File: config.mk
export PLATFORM = ihp-sg13g2
export DESIGN_NAME = instr_fetch_queue
export DESIGN_NICKNAME = d
export VERILOG_FILES = /design/src/rtl/instr_fetch_queue.sv
export SDC_FILE = /design/constraint.sdc
export NUM_CORES = 1
export LEC_CHECK = 0
export ABC_CLOCK_PERIOD_IN_PS = 1900
export BUFFER_PORTS_ARGS = -buffer_cell sg13g2_buf_2
export CAP_MARGIN = 5
export CELL_PAD_IN_SITES_DETAIL_PLACEMENT = 0
export CELL_PAD_IN_SITES_GLOBAL_PLACEMENT = 2
export CORE_MARGIN = 25
export CORE_UTILIZATION = 26
export DETAILED_ROUTE_END_ITERATION = 8
export GPL_ROUTABILITY_DRIVEN = 0
export PLACE_DENSITY_LB_ADDON = 0.15
export SLEW_MARGIN = 5
export SYNTH_ARGS = -nofsm -noshare
export SYNTH_HDL_FRONTEND = slang
export SYNTH_SLANG_ARGS = --single-unit
File: constraint.sdc
create_clock -name clkIn -period 1.9 [get_ports clkIn]
set_input_delay 0.19 -clock clkIn [delete_from_list [all_inputs] [get_ports clkIn]]
set_output_delay 0.19 -clock clkIn [all_outputs]
set_load 0.1 [all_outputs]
File: src/rtl/instr_fetch_queue.sv
// Instruction fetch queue: a fetch PC drives a combinational-read instruction
// memory, and each fetched {pc, instr} pair is queued for the decode stage.
// A redirect flushes the queue and restarts fetch at a word-aligned target.
// Optional statistics counters are built when FETCH_STATS_EN is defined.
module instr_fetch_queue #(
    parameter int          DEPTH    = 4,
    parameter logic [31:0] RESET_PC = 32'h0000_0000
) (
    input  logic                     clkIn,
    input  logic                     rstIn,
    output logic [31:0]              imemAddr,
    input  logic [31:0]              imemData,
    input  logic                     redirect,
    input  logic [31:0]              redirectPc,
    output logic                     outValid,
    input  logic                     outReady,
    output logic [31:0]              outInstr,
    output logic [31:0]              outPc,
    output logic [31:0]              outPcPlus4,
`ifdef FETCH_STATS_EN
    output logic [31:0]              statFetched,
    output logic [31:0]              statFlushed,
    output logic [31:0]              statStall,
`endif
    output logic [$clog2(DEPTH):0]   count
);

    localparam int AW = $clog2(DEPTH);
    localparam logic [AW:0] FULL_COUNT = (AW+1)'(DEPTH);

    logic [31:0]   fetch_pc;
    logic [AW-1:0] rd_ptr;
    logic [AW-1:0] wr_ptr;
    logic [31:0]   pc_mem    [DEPTH];
    logic [31:0]   instr_mem [DEPTH];
    logic          push;
    logic          pop;
    logic          full;

    assign full       = (count == FULL_COUNT);
    assign imemAddr   = fetch_pc;
    assign outValid   = (count != '0) && !redirect;
    assign pop        = outValid && outReady;
    // A redirect suppresses both push and pop; a full queue may still push
    // when the head leaves in the same cycle.
    assign push       = !redirect && (!full || pop);
    assign outPc      = pc_mem[rd_ptr];
    assign outInstr   = instr_mem[rd_ptr];
    assign outPcPlus4 = pc_mem[rd_ptr] + 32'd4;

    // Control state: fetch PC, pointers and occupancy; reset beats redirect.
    always_ff @(posedge clkIn) begin
        if (rstIn) begin
            fetch_pc <= {RESET_PC[31:2], 2'b00};
            rd_ptr   <= '0;
            wr_ptr   <= '0;
            count    <= '0;
        end else if (redirect) begin
            fetch_pc <= {redirectPc[31:2], 2'b00};
            rd_ptr   <= '0;
            wr_ptr   <= '0;
            count    <= '0;
        end else begin
            if (push) begin
                fetch_pc <= fetch_pc + 32'd4;
                wr_ptr   <= wr_ptr + AW'(1);
            end
            if (pop) begin
                rd_ptr <= rd_ptr + AW'(1);
            end
            case ({push, pop})
                2'b10:   count <= count + (AW+1)'(1);
                2'b01:   count <= count - (AW+1)'(1);
                default: count <= count;
            endcase
        end
    end

    // Queue storage is written on push only and never needs a reset value.
    always_ff @(posedge clkIn) begin
        if (push && !rstIn) begin
            pc_mem[wr_ptr]    <= fetch_pc;
            instr_mem[wr_ptr] <= imemData;
        end
    end

`ifdef FETCH_STATS_EN
    // Statistics: fetched words, entries discarded by redirects, full-stall cycles.
    always_ff @(posedge clkIn) begin
        if (rstIn) begin
            statFetched <= '0;
            statFlushed <= '0;
            statStall   <= '0;
        end else begin
            if (push) begin
                statFetched <= statFetched + 32'd1;
            end
            if (redirect) begin
                statFlushed <= statFlushed + 32'(count);
            end
            if (full && !pop) begin
                statStall <= statStall + 32'd1;
            end
        end
    end
`endif

endmodule

File: ihp-sg13g2_excerpts/config.mk
# Excerpt of ihp-sg13g2/config.mk
# The design's config.mk overrides what is set with ?=.
export DONT_USE_CELLS += \
sg13g2_lgcp_1 \
sg13g2_sighold \
sg13g2_slgcp_1 \
sg13g2_dfrbp_2
export IO_PLACER_V ?= Metal2
export IO_PLACER_H ?= Metal3
export MIN_ROUTING_LAYER    ?= Metal2
export MAX_ROUTING_LAYER    ?= Metal5
File: ihp-sg13g2_excerpts/tech.lef
# Excerpt of ihp-sg13g2/lef/sg13g2_tech.lef
LAYER Metal2
  TYPE ROUTING ;
  DIRECTION VERTICAL ;
  PITCH 0.48 ;
  WIDTH 0.20 ;
END Metal2
LAYER Metal3
  TYPE ROUTING ;
  DIRECTION HORIZONTAL ;
  PITCH 0.42 ;
  WIDTH 0.20 ;
END Metal3
LAYER Metal4
  TYPE ROUTING ;
  DIRECTION VERTICAL ;
  PITCH 0.48 ;
  WIDTH 0.20 ;
END Metal4
LAYER Metal5
  TYPE ROUTING ;
  DIRECTION HORIZONTAL ;
  PITCH 0.42 ;
  WIDTH 0.20 ;
END Metal5
# Excerpt of ihp-sg13g2/lef/sg13g2_stdcell.lef
SITE CoreSite
  CLASS CORE ;
  SIZE 0.48 BY 3.78 ;
END CoreSite
File: ihp-sg13g2_excerpts/setRC.tcl
# Excerpt of ihp-sg13g2/setRC.tcl
# Resistance in kohm and capacitance in pF, per um of wire. Final timing uses extracted values instead.
set_layer_rc -layer Metal2 -resistance 2.53519E-03 -capacitance 1.69121E-04
set_layer_rc -layer Metal3 -resistance 1.54329E-03 -capacitance 1.82832E-04
set_layer_rc -layer Metal4 -resistance 6.31424E-04 -capacitance 1.66454E-04
set_layer_rc -layer Metal5 -resistance 6.84051E-04 -capacitance 8.57431E-05
set_wire_rc -signal -resistance 2.07259E-03 -capacitance 1.73072E-04
set_wire_rc -clock -resistance 2.48603E-03 -capacitance 1.44812E-04
File: ihp-sg13g2_excerpts/cells.lib
/* Excerpt of the cell library that the flow read, with its values unchanged. It holds, for a
   selection of cell families, the type with the most instances after synthesis of the first run.
   Some cells of the worst setup path after layout of the first run are included. Some of that
   path's arcs have their delay table, with only the index points near the path's slews and loads.
   The other tables are samples, cut to their first index points. Other cells, attributes and tables
   are omitted. */
/* ihp-sg13g2/lib/sg13g2_stdcell_typ_1p20V_25C.lib */
library (sg13g2_stdcell_typ_1p20V_25C) {
  delay_model : table_lookup;
  capacitive_load_unit (1,pf);
  leakage_power_unit : "1pW";
  time_unit : "1ns";
  voltage_unit : "1V";
  nom_temperature : 25;
  nom_voltage : 1.2;
  operating_conditions (sg13g2_stdcell_typ_1p20V_25C) {
    process : 1;
    temperature : 25;
    voltage : 1.2;
  }
  lu_table_template (TIMING_DELAY_7x7ds1) {
    variable_1 : input_net_transition;
    variable_2 : total_output_net_capacitance;
  }
  power_lut_template (passive_POWER_7x1ds1) {
    variable_1 : input_transition_time;
  }
  cell (sg13g2_buf_1) {
    area : 7.2576;
    cell_leakage_power : 110.317;
    pin (X) {
      direction : "output";
      function : "A";
    }
    pin (A) {
      direction : "input";
      capacitance : 0.00226339;
    }
  }
  cell (sg13g2_buf_16) {
    area : 45.36;
    pin (X) {
      direction : "output";
      function : "A";
      timing () {
        related_pin : "A";
        timing_sense : positive_unate;
        timing_type : combinational;
        cell_fall (TIMING_DELAY_7x7ds1) {
          index_1 ("0.0186, 0.0966, 0.174");
          index_2 ("0.001, 0.3744");
          values ( \
            "0.0631229, 0.12956", \
            "0.100157, 0.167888", \
            "0.124746, 0.194519" \
          );
        }
      }
    }
    pin (A) {
      direction : "input";
      capacitance : 0.0170499;
    }
  }
  cell (sg13g2_dfrbpq_1) {
    area : 48.9888;
    cell_leakage_power : 510.516;
    pin (Q) {
      direction : "output";
      function : "IQ";
    }
    pin (CLK) {
      direction : "input";
      capacitance : 0.00276968;
      internal_power () {
        rise_power (passive_POWER_7x1ds1) {
          index_1 ("0.0186, 0.0966");
          values ( \
            "0.0110468, 0.0106605" \
          );
        }
      }
    }
    pin (D) {
      direction : "input";
      capacitance : 0.00141962;
    }
    pin (RESET_B) {
      direction : "input";
      capacitance : 0.00508666;
    }
    ff (IQ,IQN) {
      clear : "RESET_B'";
      clocked_on : "CLK";
      next_state : "D";
    }
  }
  cell (sg13g2_mux2_1) {
    area : 18.144;
    cell_leakage_power : 246.339;
    pin (X) {
      direction : "output";
      function : "(!S*A0)+(S*A1)";
    }
    pin (A0) {
      direction : "input";
      capacitance : 0.00278055;
    }
    pin (A1) {
      direction : "input";
      capacitance : 0.00288461;
    }
    pin (S) {
      direction : "input";
      capacitance : 0.00505031;
    }
  }
  cell (sg13g2_nand4_1) {
    area : 10.8864;
    pin (Y) {
      direction : "output";
      function : "!(A*B*C*D)";
      timing () {
        related_pin : "D";
        timing_sense : negative_unate;
        timing_type : combinational;
        cell_fall (TIMING_DELAY_7x7ds1) {
          index_1 ("0.0186, 0.0966");
          index_2 ("0.001, 0.0234");
          values ( \
            "0.0829563, 0.26089", \
            "0.108794, 0.289985" \
          );
        }
      }
    }
    pin (A) {
      direction : "input";
      capacitance : 0.00287103;
    }
    pin (B) {
      direction : "input";
      capacitance : 0.00301034;
    }
    pin (C) {
      direction : "input";
      capacitance : 0.00302907;
    }
    pin (D) {
      direction : "input";
      capacitance : 0.00299934;
    }
  }
  cell (sg13g2_nor4_2) {
    area : 21.7728;
    pin (Y) {
      direction : "output";
      function : "!(A+B+C+D)";
      timing () {
        related_pin : "C";
        timing_sense : negative_unate;
        timing_type : combinational;
        cell_rise (TIMING_DELAY_7x7ds1) {
          index_1 ("0.0186, 0.0966");
          index_2 ("0.001, 0.0468");
          values ( \
            "0.0914896, 0.366506", \
            "0.115165, 0.392629" \
          );
        }
      }
    }
    pin (A) {
      direction : "input";
      capacitance : 0.00575888;
    }
    pin (B) {
      direction : "input";
      capacitance : 0.00571716;
    }
    pin (C) {
      direction : "input";
      capacitance : 0.00567206;
    }
    pin (D) {
      direction : "input";
      capacitance : 0.00553397;
    }
  }
  cell (sg13g2_xnor2_1) {
    area : 14.5152;
    pin (Y) {
      direction : "output";
      function : "!(A^B)";
      timing () {
        related_pin : "B";
        timing_sense : non_unate;
        timing_type : combinational;
        cell_rise (TIMING_DELAY_7x7ds1) {
          index_1 ("0.174, 0.3294, 0.6408");
          index_2 ("0.001, 0.0234");
          values ( \
            "0.0931871, 0.250497", \
            "0.117208, 0.310498", \
            "0.149833, 0.402467" \
          );
        }
      }
    }
    pin (A) {
      direction : "input";
      capacitance : 0.00562179;
    }
    pin (B) {
      direction : "input";
      capacitance : 0.00508831;
    }
  }
}
* Cells and area after synthesis of the first run, for the excerpt's cell types
** Instances and area
- dfrbpq_1 :: number 287, area of all instances 14059.8 um2
- mux2_1 :: number 215, area of all instances 3901.0 um2
- buf_1 :: number 73, area of all instances 529.8 um2
- xnor2_1 :: number 38, area of all instances 551.6 um2
- nand4_1 :: number 21, area of all instances 228.6 um2
- buf_16 :: number 2, area of all instances 90.7 um2
- nor4_2 :: number 2, area of all instances 43.5 um2
- other types (26) :: number 382, area of all instances 5278.1 um2
- all cells :: number 1020, area of all instances 24683.1 um2

* Slew, load and delay along the final worst setup path of the first run
With extracted wires. A load is pins plus wire; the timer also models wire resistance, so a delay can differ from the table's value at that load.
** Start of the path
- Kind :: register to output
- Clock arrival at the launching flip-flop :: 0.2696 ns
** Arc by arc
- dfrbpq_2 :: arc CLK->Q, edges rise->fall, input wire delay 0.0000 ns, input slew 0.0235 ns, fanout 3, load capacitance 0.0232 pF, cell delay 0.1992 ns
- buf_8 :: arc A->X, edges fall->fall, input wire delay 0.0001 ns, input slew 0.0480 ns, fanout 6, load capacitance 0.0694 pF, cell delay 0.1003 ns
- buf_16 :: arc A->X, edges fall->fall, input wire delay 0.0023 ns, input slew 0.0413 ns, fanout 6, load capacitance 0.0655 pF, cell delay 0.0849 ns
- mux4_1 :: arc S0->X, edges fall->rise, input wire delay 0.0015 ns, input slew 0.0281 ns, fanout 2, load capacitance 0.0086 pF, cell delay 0.2079 ns
- nand4_1 :: arc D->Y, edges rise->fall, input wire delay 0.0001 ns, input slew 0.0549 ns, fanout 1, load capacitance 0.0051 pF, cell delay 0.1276 ns
- buf_4 :: arc A->X, edges fall->fall, input wire delay 0.0000 ns, input slew 0.0978 ns, fanout 3, load capacitance 0.0164 pF, cell delay 0.1110 ns
- buf_1 :: arc A->X, edges fall->fall, input wire delay 0.0002 ns, input slew 0.0294 ns, fanout 1, load capacitance 0.0069 pF, cell delay 0.0718 ns
- nor4_2 :: arc C->Y, edges fall->rise, input wire delay 0.0001 ns, input slew 0.0308 ns, fanout 1, load capacitance 0.0051 pF, cell delay 0.1198 ns
- buf_2 :: arc A->X, edges rise->rise, input wire delay 0.0000 ns, input slew 0.1156 ns, fanout 1, load capacitance 0.0273 pF, cell delay 0.1402 ns
- nand4_1 :: arc A->Y, edges rise->fall, input wire delay 0.0009 ns, input slew 0.0671 ns, fanout 1, load capacitance 0.0167 pF, cell delay 0.2019 ns
- xnor2_1 :: arc B->Y, edges fall->rise, input wire delay 0.0004 ns, input slew 0.2132 ns, fanout 1, load capacitance 0.0204 pF, cell delay 0.2432 ns
- buf_16 :: arc A->X, edges rise->rise, input wire delay 0.0003 ns, input slew 0.2167 ns, fanout 1, load capacitance 0.1039 pF, cell delay 0.1485 ns
** End of the path
- Data arrival time :: 2.0338 ns
- Data required time :: 1.7100 ns
- Slack :: -0.3238 ns

==> implementation parameters, run 1 <==
Parameter                              Value

Worst setup path
  Critical path class    flip-flop to output port
  Critical Path, Cell by Cell    buf_8 > buf_16 > mux4_1 > nand4_1 > buf_4 > buf_1 > nor4_2 > buf_2 > nand4_1 > xnor2_1 > buf_16
  Required time of the worst setup path    between 1.5 and 2 ns
  Worst reg2reg startpoint    imemAddr[6]
  FF-to-FF setup slack    0.23 ns
  Worst path slowest cell    sg13g2_xnor2_1
  CP top delay family    buffers and inverters
  CP Data Arrival Time    between 2 and 2.5 ns
  R2r worst-path depth    8
  Maximum cell stage delay along the critical path    between 0.2 and 0.25 ns
  Number of buffer and inverter instances along the worst setup path    6
  Setup crit end kind    output port
  Worst Setup Start Kind    flip-flop
  Endpoint of the worst-slack reg-to-reg timing path    imemAddr[15]
  Worst-path fanout max    6

Finish
  Proportion of layout cells with a drive suffix above 1    between 20 and 25%
  Count of inserted antenna diode cells    0
  Net count reported at finish    1704
  Area of all placed cells without fillers    0.0349 mm2
  Area growth syn-to-layout    41.2%
  Final cell utilization of the core    37.1%

Logic synthesis
  Synthesized area    0.0247 mm2
  Share of the yosys chip area belonging to registers    57.0%
  Area fraction in compound gates after synthesis    3.35%
  Yosys warning count    1
  Main area contributors after synthesis    sg13g2_dfrbpq_1, sg13g2_mux2_1, sg13g2_mux4_1
  Register bit total from synthesis    around 290
  Ys flop type    sg13g2_dfrbpq_1
  Most frequently used cell type in the post-synthesis netlist    sg13g2_dfrbpq_1
  Post-Synthesis Mean Instance Area    about 24 um2
  Gate Count Post-Synth    about 1000
  Most frequent cells after synthesis    sg13g2_dfrbpq_1, sg13g2_mux2_1, sg13g2_buf_1
  Post-synth top area share    a little under three fifths
  Combinational family with the most area after synthesis    multiplexers
  Cell type contributing the most total cell area after synthesis    sg13g2_dfrbpq_1
  Area fraction in and, or, nand and nor cells after synthesis    just over 7%
  Mux share of post-synthesis cell area    around a quarter
  XOR/XNOR Fraction of Synth Area    2.94%
  Count of cell types in the netlist    33

Placement
  I/O Buffers    around 190
  Placed wire-length estimate after detailed placement    ~45 mm
  Area of placed instances    around 0.032 mm2

Pwr
  Worst supply voltage drop on vdd    6660 uV
  P_leak    roughly 4000 nW
  Pwr Total    ~19 mW
  Power Dens Cells    approximately 550 mW/mm2

Timing
  Skew final    0.00570 ns
  Final count of hold timing violations    0
  Number of max-fanout violations in the final report    0
  Crit path setup slack, layout    -0.324 ns
  Min Hold Slack    roughly 0.089 ns
  Finish-stage setup viols    24
  Tightest Pin Transition    0.378 ns
  Normalized max-slew margin    a little over four fifths
  Accumulated negative setup slack    -3.98 ns
  Post-route minimum period    2.22 ns
  RSZ-0062 raised after global routing    yes
  Highest attainable clock frequency    between 400 and 500 MHz
  Number of max-slew violations in the final report    0
  Fraction of the cycle the final worst path needs    117%

Routing
  Wire length reported by the detailed router    roughly 57 mm
  Final ANT Viol Nets    0
  First-pass iteration count of the detailed router    4
  Routed length per placed instance    34.8 um
  Number of violations reported at the end of detailed-routing iteration 0    around 260
  Number of vias in the routed layout    slightly above 9000
  Remaining design rule violation count    0
  Detail-routed via count per cell    5.53

Floorplanning
  Tapcell count    0
  Die Span Y    between 300 and 400 um
  Initial core utilization    between 20% and 30%
  DIE WIDTH    approximately 360 um
  Core Region    around 0.094 mm2
  Area of the die    0.128 mm2
  Core Rows    81
  I/O pin cnt    200

Hold path
  Min-Delay Path Class    input pin to flip-flop
  Beginning of the worst hold path    redirectPc[3]
  WHS Endpoint    imemAddr[3]
  Hold Crit Depth    3

Flow run
  Maximum Capacitance Violations    0

Clock tree
  Root Driver    sg13g2_buf_16
  Clock slew seen by the registers of the worst setup and hold paths    around 0.030 ns
  Source-to-sink clock delay at the later pin of the worst-skew pair    ~0.27 ns
  Deepest clock path buffer count    3
  TritonCTS clock tree    built
  CTS H-tree lvls    3
  Number of sinks on the clock net    287
  Inserted Clock Buffers    45

GRT
  Via count of the first global-routing pass    roughly 10000
  Largest net degree at the start of global routing    9
  Global routing usage summed across all routing layers    roughly 5.8%
  Global route total overflow    0
  Initial antenna violation count    0
  First-pass GRT wire length    82.5 mm

Run status
  Violated checks    negative setup slack
  Status    finished, violations left
sequential cells by signal, indices dropped and copies added (netlist names), named ones only:
register / cells
instr_mem: 128
imemAddr: 30
count: 3
wr_ptr: 2
pc_mem: 120
rd_ptr: 2
report_power, final:
group / switching (mW) / internal [mW]
Sequential: 0.291 / 9.27
Clock: 1.90 / 3.75
Combinational: 2.15 / 1.84
per-layer routing:
metal / up-vias / part of all wire (%) / track usage [%] / wire (um)
Metal2: 4094 / 45 / 11.6 / 25500
Metal5: - / 0.018 / 0 / 10
Metal3: 46 / 55 / 11.5 / 31400
Metal1: 4918 / - / - / -
Metal4: 4 / 0.41 / 0.0396 / 234
layout make-up:
| type | count | area, um2 |
|---|---|---|
| Tie cell | 293 | 2130 |
| Clock buffer | 49 | 2220 |
| Sequential cell | 287 | 14100 |
| Fill cell | 5717 | 59200 |
| Timing Repair Buffer | 378 | 6650 |
| Multi-Input combinational cell | 611 | 9680 |
| Inverter | 20 | 109 |
| Clock inverter | 1 | 5.44 |
logic make-up (layout without fill, tap and decap cells):
kind of cell / Yosys count / count (layout)
simple gates: 195 / 195
compound gates: 89 / 89
mux: 277 / 277
other cells: 2 / 293
xor+xnor: 50 / 50
flops: 287 / 287
buf+inv: 120 / 448
layout by cell type (no fill, tap or decap), types with 9 or more instances in the layout:
master	n
sg13g2_a21oi_1	31
sg13g2_and2_1	9
sg13g2_and4_1	9
sg13g2_buf_1	103
sg13g2_buf_16	130
sg13g2_buf_2	149
sg13g2_buf_4	20
sg13g2_buf_8	25
sg13g2_dfrbpq_1	285
sg13g2_inv_1	21
sg13g2_mux2_1	215
sg13g2_mux4_1	62
sg13g2_nand2_1	61
sg13g2_nand3_1	20
sg13g2_nand4_1	21
sg13g2_nor2_1	19
sg13g2_nor3_1	12
sg13g2_nor4_1	13
sg13g2_o21ai_1	53
sg13g2_tiehi	287
sg13g2_xnor2_1	38
sg13g2_xor2_1	12
worst reg2reg max path: cells and delay by family (launching register included):
kind,cells,stage delay (ns)
and+or+nand+nor,3,0.64
buffers and inverters,3,0.46
DFF,1,0.22
xor gates and xnor gates,1,0.15
AOI/OAI and AO/OA,1,0.08
per-stage QoR:
step                std cells  worst slack [ns]
finish                   1639            -0.324
global route             1639            -0.499
CTS                      1630            -0.349
detailed placement       1568            -0.111
global placement         1568            -0.147
floorplan                1311            -0.576
worst max path at each step:
stage	depth (start not counted)	slack, ns	to	startpoint
5_1_grt	10	-0.50	outPcPlus4[25]	flip-flop
3_5_place_dp	10	-0.11	outPcPlus4[25]	flip-flop
2_1_floorplan	8	-0.58	outPcPlus4[29]	flip-flop
4_1_cts	10	-0.35	outPcPlus4[25]	flip-flop
3_3_place_gp	10	-0.15	outPcPlus4[25]	flip-flop
6_report	11	-0.32	outPcPlus4[25]	flip-flop
repair_timing:
action | CTS | global route
endpoints found under the setup margin | 56 | 37
pin swaps | 23 | 16
setup buffers | 12 | 11
gates resized for setup | 41 | 21
hold buffers | 0 | 0
(Power assumes the default switching activity.)
==> run 2, diff against run 1 <==
==> constraint.sdc (replaced) <==
create_clock -name clkIn -period 1.9 [get_ports clkIn]
set_input_delay 0.19 -clock clkIn [delete_from_list [all_inputs] [get_ports clkIn]]
set_output_delay 0.19 -clock clkIn [all_outputs]
set_load 0.01 [all_outputs]
==> run 2 against run 1 <==
  * Clock-buffer cell count unchanged
  * First-iteration DRC count up 2.3%
  * Highest routed layer is now Metal4
  * Critical path depth up 2
  * Routed wire length down 2.3%
  * Cell count down 0.67%
  * Largest cell class unchanged
  * Largest power group unchanged
  * Via count down 1.9%
  * The run still ends with negative setup slack unresolved
  * Sequential power about the same
==> implementation parameters, run 2 (synthesis gave the netlist of run 1 again) <==
Parameter                              Value

Run status
  Status    finished, violations left
  Violated checks    negative setup slack

Timing
  Highest attainable clock frequency    about 490 MHz
  Min Hold Slack    around 0.093 ns
  Finish-stage setup viols    19
  Number of max-fanout violations in the final report    0
  Post-route minimum period    just over 2 ns
  Tightest Pin Transition    about 0.38 ns
  Final count of hold timing violations    0
  Skew final    between 0.007 and 0.008 ns
  Number of max-slew violations in the final report    0
  RSZ-0062 raised after global routing    yes
  Normalized max-slew margin    between 80% and 90%
  Accumulated negative setup slack    -1.56 ns
  Crit path setup slack, layout    -0.136 ns
  Fraction of the cycle the final worst path needs    107%

Pwr
  P_leak    approximately 4000 nW
  Switching power as a share of total power    about 17%
  Internal Dissipation    about 14 mW
  Relative contribution of sequential cells to total power    a little under three fifths
  Worst supply voltage drop on vdd    around 6300 uV
  Part of the total power dissipated in combinational logic    under 10%
  Pwr Total    ~17 mW
  Clock network fraction of total power    33.6%
  Net Sw Power    about 3.0 mW
  Power Dens Cells    531 mW/mm2

GRT
  First-pass GRT wire length    about 81 mm
  Global routing usage summed across all routing layers    5.72%
  Largest net degree at the start of global routing    9
  Via count of the first global-routing pass    a little over 10000
  Most used routing layer in global routing    Metal2
  GR Layer Usage Metal3    ~11%
  Global route total overflow    0
  Metal4 layer usage reported by global route    0%
  Initial antenna violation count    0
  Metal2 track demand over resource in global routing    a little under an eighth

Clock tree
  Number of sinks on the clock net    287
  Inserted Clock Buffers    45
  Root Driver    sg13g2_buf_16
  Source-to-sink clock delay at the later pin of the worst-skew pair    0.28 ns
  Clock slew seen by the registers of the worst setup and hold paths    approximately 0.020 ns
  CTS H-tree lvls    3
  Deepest clock path buffer count    3
  CTS hold repair buffers    0
  TritonCTS clock tree    built

Hold path
  Min-Delay Path Class    input pin to flip-flop

Worst setup path
  Required time of the worst setup path    between 1.5 and 2 ns
  CP Data Arrival Time    1.85 ns
  Setup crit end kind    output port
  Worst-path fanout max    8
  Worst Setup Start Kind    flip-flop
  Critical path class    flip-flop to output port

Flow run
  Maximum Capacitance Violations    0

Finish
  Area growth syn-to-layout    29.1%
  Net count reported at finish    ~1700
  Commonest non-fill, non-tap cells in the layout    sg13g2_tiehi, sg13g2_dfrbpq_1, sg13g2_buf_2, sg13g2_mux2_1, sg13g2_buf_1
  Most common cell after layout, fill and taps aside    sg13g2_tiehi
  Multi-input logic area    about 0.0097 mm2
  Proportion of layout cells with a drive suffix above 1    between 20 and 25%
  Register ranked first by flip-flop count    instr_mem
  Area of all placed cells without fillers    between 0.03 and 0.04 mm2
  Final instance count without filler cells    ~1600
  Final cell utilization of the core    approximately a third
  Area occupied by registers    roughly 0.014 mm2
  Fill cells    5971
  Count of inserted antenna diode cells    0
  Flip-flop count of the largest register, all copies and words added    roughly 130

Floorplanning
  Core Rows    81
  Core Region    between 0.09 and 0.1 mm2
  DIE WIDTH    about 360 um
  Area of the die    around 0.13 mm2
  Tapcell count    0
  I/O pin cnt    200
  Initial core utilization    around a quarter
  Die Span Y    roughly 360 um

Placement
  Placed wire-length estimate after detailed placement    ~43 mm
  Area of placed instances    0.0292 mm2
  # placed instances    1555
  Worst slack, placed    -0.0291 ns
  I/O Buffers    between 150 and 200

Routing
  Final ANT Viol Nets    0
  Wire length reported by the detailed router    ~56 mm
  Number of vias in the routed layout    roughly 8900
  Number of violations reported at the end of detailed-routing iteration 0    roughly 260
  Detail-routed via count per cell    roughly 5.5
  Remaining design rule violation count    0
  First-pass iteration count of the detailed router    4
  Routed length per placed instance    about 34 um
-- run 2: per-layer routing --
layer	up-vias	wire, um
Metal1	4898	-
Metal2	3986	25300
Metal5	-	0
Metal4	0	166
Metal3	9	30300
-- run 2: worst paths after layout --
check / start / to / slack, ns / cells after the start
worst max-delay path: flip-flop / outPcPlus4[17] / -0.14 / 13
worst min-delay path: redirectPc[10] / imemAddr[10] / 0.09 / 3
worst max register to register: imemAddr[18] / imemAddr[28] / 0.28 / 7
worst min register to register: pc_mem[3][26] / pc_mem[3][26] / 0.28 / 2
-- run 2: power by group through the flow --
stage / combinational (mW) / clock [mW] / sequential [mW]
after floorplan: 1.03 / 0 / 9.52
after detailed placement: 1.67 / 0 / 9.65
after global placement: 1.67 / 0 / 9.65
after global routing: 1.86 / 6.03 / 9.65
final: 1.66 / 5.67 / 9.57
after CTS: 1.70 / 5.79 / 9.59
-- run 2: timing repair --
item                                    4_1_cts  5_1_grt
endpoints found under the setup margin       39       86
resized for setup                            27       10
setup buffers                                11       12
pin swaps                                    20       14
-- run 2: critical path, stage by stage, from the launching register on --
cell and delay [ns]:
sg13g2_dfrbpq_2 0.20, sg13g2_buf_16 0.09, sg13g2_buf_8 0.07, sg13g2_mux4_1 0.20, sg13g2_nand4_1 0.15, sg13g2_buf_4 0.12
sg13g2_buf_1 0.07, sg13g2_nor4_2 0.11, sg13g2_buf_2 0.13, sg13g2_buf_1 0.09, sg13g2_nand2_2 0.05, sg13g2_xnor2_1 0.10
sg13g2_buf_2 0.10, sg13g2_buf_8 0.08
-- run 2: layout make-up --
type / instances / share of cell area, %
clock inverter: 1 / 0.0171
timing repair buffer: 367 / 11.5
inverter: 20 / 0.347
clock buffer: 49 / 6.98
sequential: 287 / 44.1
tie: 293 / 6.67
multi-input combinational: 611 / 30.4
==> run 3, diff against run 2 <==
--- a/config.mk
+++ b/config.mk
@@ -5,7 +5,7 @@
 export SDC_FILE = /design/constraint.sdc
 export NUM_CORES = 1
 export LEC_CHECK = 0
-export ABC_CLOCK_PERIOD_IN_PS = 1900
+export ABC_CLOCK_PERIOD_IN_PS = 1800
 export BUFFER_PORTS_ARGS = -buffer_cell sg13g2_buf_2
 export CAP_MARGIN = 5
 export CELL_PAD_IN_SITES_DETAIL_PLACEMENT = 0
==> constraint.sdc (replaced) <==
create_clock -name clkIn -period 1.8 [get_ports clkIn]
set_input_delay 0.18 -clock clkIn [delete_from_list [all_inputs] [get_ports clkIn]]
set_output_delay 0.18 -clock clkIn [all_outputs]
set_load 0.01 [all_outputs]
==> run 3 against run 2 <==
  * The flow still finishes with violations (negative setup slack)
  * Worst hold slack lost 0.010 ns
  * Sequential share of layout area shrank 0.27 points
  * Sequential power grew 6%
  * Global-route usage is essentially flat
  * Cell count grew 0.92%
  * Clock-buffer cell count is the same
  * Critical path type unchanged
  * Critical endpoint is now outPcPlus4[31]
==> implementation parameters, run 3 (synthesis gave the netlist of run 1 again) <==
Parameter                              Value

Clock tree
  Inserted Clock Buffers    45
  Number of sinks on the clock net    between 200 and 300
  Root Driver    sg13g2_buf_16
  Source-to-sink clock delay at the later pin of the worst-skew pair    0.27 ns
  CTS H-tree lvls    3
  TritonCTS clock tree    built
  Deepest clock path buffer count    3
  Clock slew seen by the registers of the worst setup and hold paths    about 0.030 ns

Timing
  Crit path setup slack, layout    -0.219 ns
  Number of max-fanout violations in the final report    0
  Tightest Pin Transition    a little over 0.5 ns
  Final count of hold timing violations    0
  RSZ-0062 raised after global routing    yes
  Normalized max-slew margin    about four fifths
  Fraction of the cycle the final worst path needs    112%
  Post-route minimum period    between 2 and 2.5 ns
  Skew final    approximately 0.0075 ns
  Number of max-slew violations in the final report    0
  Finish-stage setup viols    19
  Highest attainable clock frequency    slightly below 500 MHz

Hold path
  Min-Delay Path Class    input pin to flip-flop

Placement
  Worst slack, placed    -0.118 ns
  Area of placed instances    between 0.02 and 0.03 mm2
  Placed wire-length estimate after detailed placement    ~44 mm
  I/O Buffers    191

Worst setup path
  CP Data Arrival Time    between 1.5 and 2 ns
  Worst reg2reg startpoint    imemAddr[5]
  R2r worst-path depth    7
  Worst Setup Start Kind    flip-flop
  Endpoint of the worst-slack reg-to-reg timing path    imemAddr[28]
  Critical path class    flip-flop to output port
  FF-to-FF setup slack    ~0.23 ns
  Worst Setup EP    outPcPlus4[31]
  Setup crit end kind    output port
  Worst-path fanout max    7
  Required time of the worst setup path    between 1.5 and 2 ns

GRT
  Via count of the first global-routing pass    10300
  First-pass GRT wire length    81.8 mm
  Initial antenna violation count    0
  Global routing usage summed across all routing layers    5.72%
  Global route total overflow    0
  Largest net degree at the start of global routing    9

Pwr
  Worst supply voltage drop on vdd    7180 uV
  Power Dens Cells    between 500 and 600 mW/mm2
  P_leak    a little over 4000 nW
  Pwr Total    between 15 and 20 mW

Finish
  Proportion of layout cells with a drive suffix above 1    about a fifth
  Flip-flop count of the largest register, all copies and words added    about 130
  Final cell utilization of the core    approximately 34%
  Area of all placed cells without fillers    roughly 0.032 mm2
  Most common cell after layout, fill and taps aside    sg13g2_tiehi
  Count of inserted antenna diode cells    0
  Net count reported at finish    1708
  Commonest non-fill, non-tap cells in the layout    sg13g2_tiehi, sg13g2_dfrbpq_1, sg13g2_buf_2, sg13g2_mux2_1, sg13g2_buf_1
  Fill cells    5973
  Area growth syn-to-layout    29.9%
  Register ranked first by flip-flop count    instr_mem

Floorplanning
  I/O pin cnt    200
  Core Region    0.0941 mm2
  Tapcell count    0
  Core Rows    a little over 80
  Initial core utilization    approximately a quarter
  Die Span Y    358 um
  DIE WIDTH    around 360 um
  Area of the die    between 0.1 and 0.15 mm2

Routing
  Remaining design rule violation count    0
  Number of vias in the routed layout    roughly 9000
  Top layer in use    Metal4
  Post-route Metal2 wirelength    25.2 mm
  Routed length per placed instance    34.3 um
  Routed Metal4 length    102 um
  Detail-routed via count per cell    5.49
  Wire length reported by the detailed router    about 56 mm
  First-pass iteration count of the detailed router    4
  Final ANT Viol Nets    0
  Number of violations reported at the end of detailed-routing iteration 0    240
  DR WL Metal3    slightly above 30 mm

Run status
  Violated checks    negative setup slack
  Status    finished, violations left

Flow run
  Maximum Capacitance Violations    0
run 3: cell count changes in the layout (fill, tap and decap cells not counted), sizes merged:
| cell | change |
|---|---|
| buf | +15 |
run 3: through the flow:
stage | hold WS, ns | cells | setup TNS [ns]
after floorplan | 0.262 | 1311 | 0
after global placement | 0.274 | 1560 | -0.370
after detailed placement | 0.277 | 1560 | -0.779
after CTS | 0.0310 | 1633 | -4.81
after global routing | 0.0378 | 1643 | -7.12
final | 0.0825 | 1643 | -3.29
run 3: worst max-delay path, cell delays in order, from the launching register on:
cell and delay [ns]:
sg13g2_dfrbpq_2 0.18, sg13g2_buf_8 0.09, sg13g2_buf_16 0.08, sg13g2_buf_16 0.08, sg13g2_mux4_1 0.22, sg13g2_nand4_1 0.15, sg13g2_nor4_2 0.22, sg13g2_buf_8 0.14
sg13g2_buf_1 0.08, sg13g2_nand4_1 0.11, sg13g2_xnor2_1 0.12, sg13g2_buf_2 0.09
run 3: report_power, final:
group / switching [mW] / internal, mW
Clock: 2.04 / 3.96
Combinational: 0.787 / 1.01
Sequential: 0.311 / 9.79
run 3: final cells by class:
class / count / area (um2) / share of cell area, %
Timing Repair Buffer: 382 / 3860 / 12.0
Sequential cell: 287 / 14100 / 43.9
Clock inverter: 1 / 5.44 / 0.0170
Multi-Input combinational cell: 611 / 9670 / 30.2
Tie cell: 293 / 2130 / 6.63
Inverter: 20 / 111 / 0.345
Clock buffer: 49 / 2220 / 6.93
run 3: how the worst min path moves through the flow:
| stage | cells after the start | slack [ns] | start | end |
|---|---|---|---|---|
| after floorplan | 2 | 0.26 | pc_mem[1][10] | pc_mem[1][10] |
| after global placement | 2 | 0.27 | pc_mem[3][26] | pc_mem[3][26] |
| after detailed placement | 2 | 0.28 | pc_mem[2][14] | pc_mem[2][14] |
| after CTS | 3 | 0.03 | redirectPc[4] | imemAddr[4] |
| after global routing | 3 | 0.04 | redirectPc[5] | imemAddr[5] |
| final | 3 | 0.08 | redirectPc[9] | imemAddr[9] |
run 3: layer usage:
layer / GRT usage (%) / up-vias
Metal5: 0 / -
Metal4: 0 / 0
Metal3: 11.4 / 16
Metal2: 11.4 / 4081
Metal1: - / 4916
run 3: what timing repair did:
action,CTS,global route
hold buffers,0,0
gates resized for setup,36,20
gates cloned,0,0
endpoints found under the setup margin,58,37
setup buffers,26,11
pin swaps,21,19
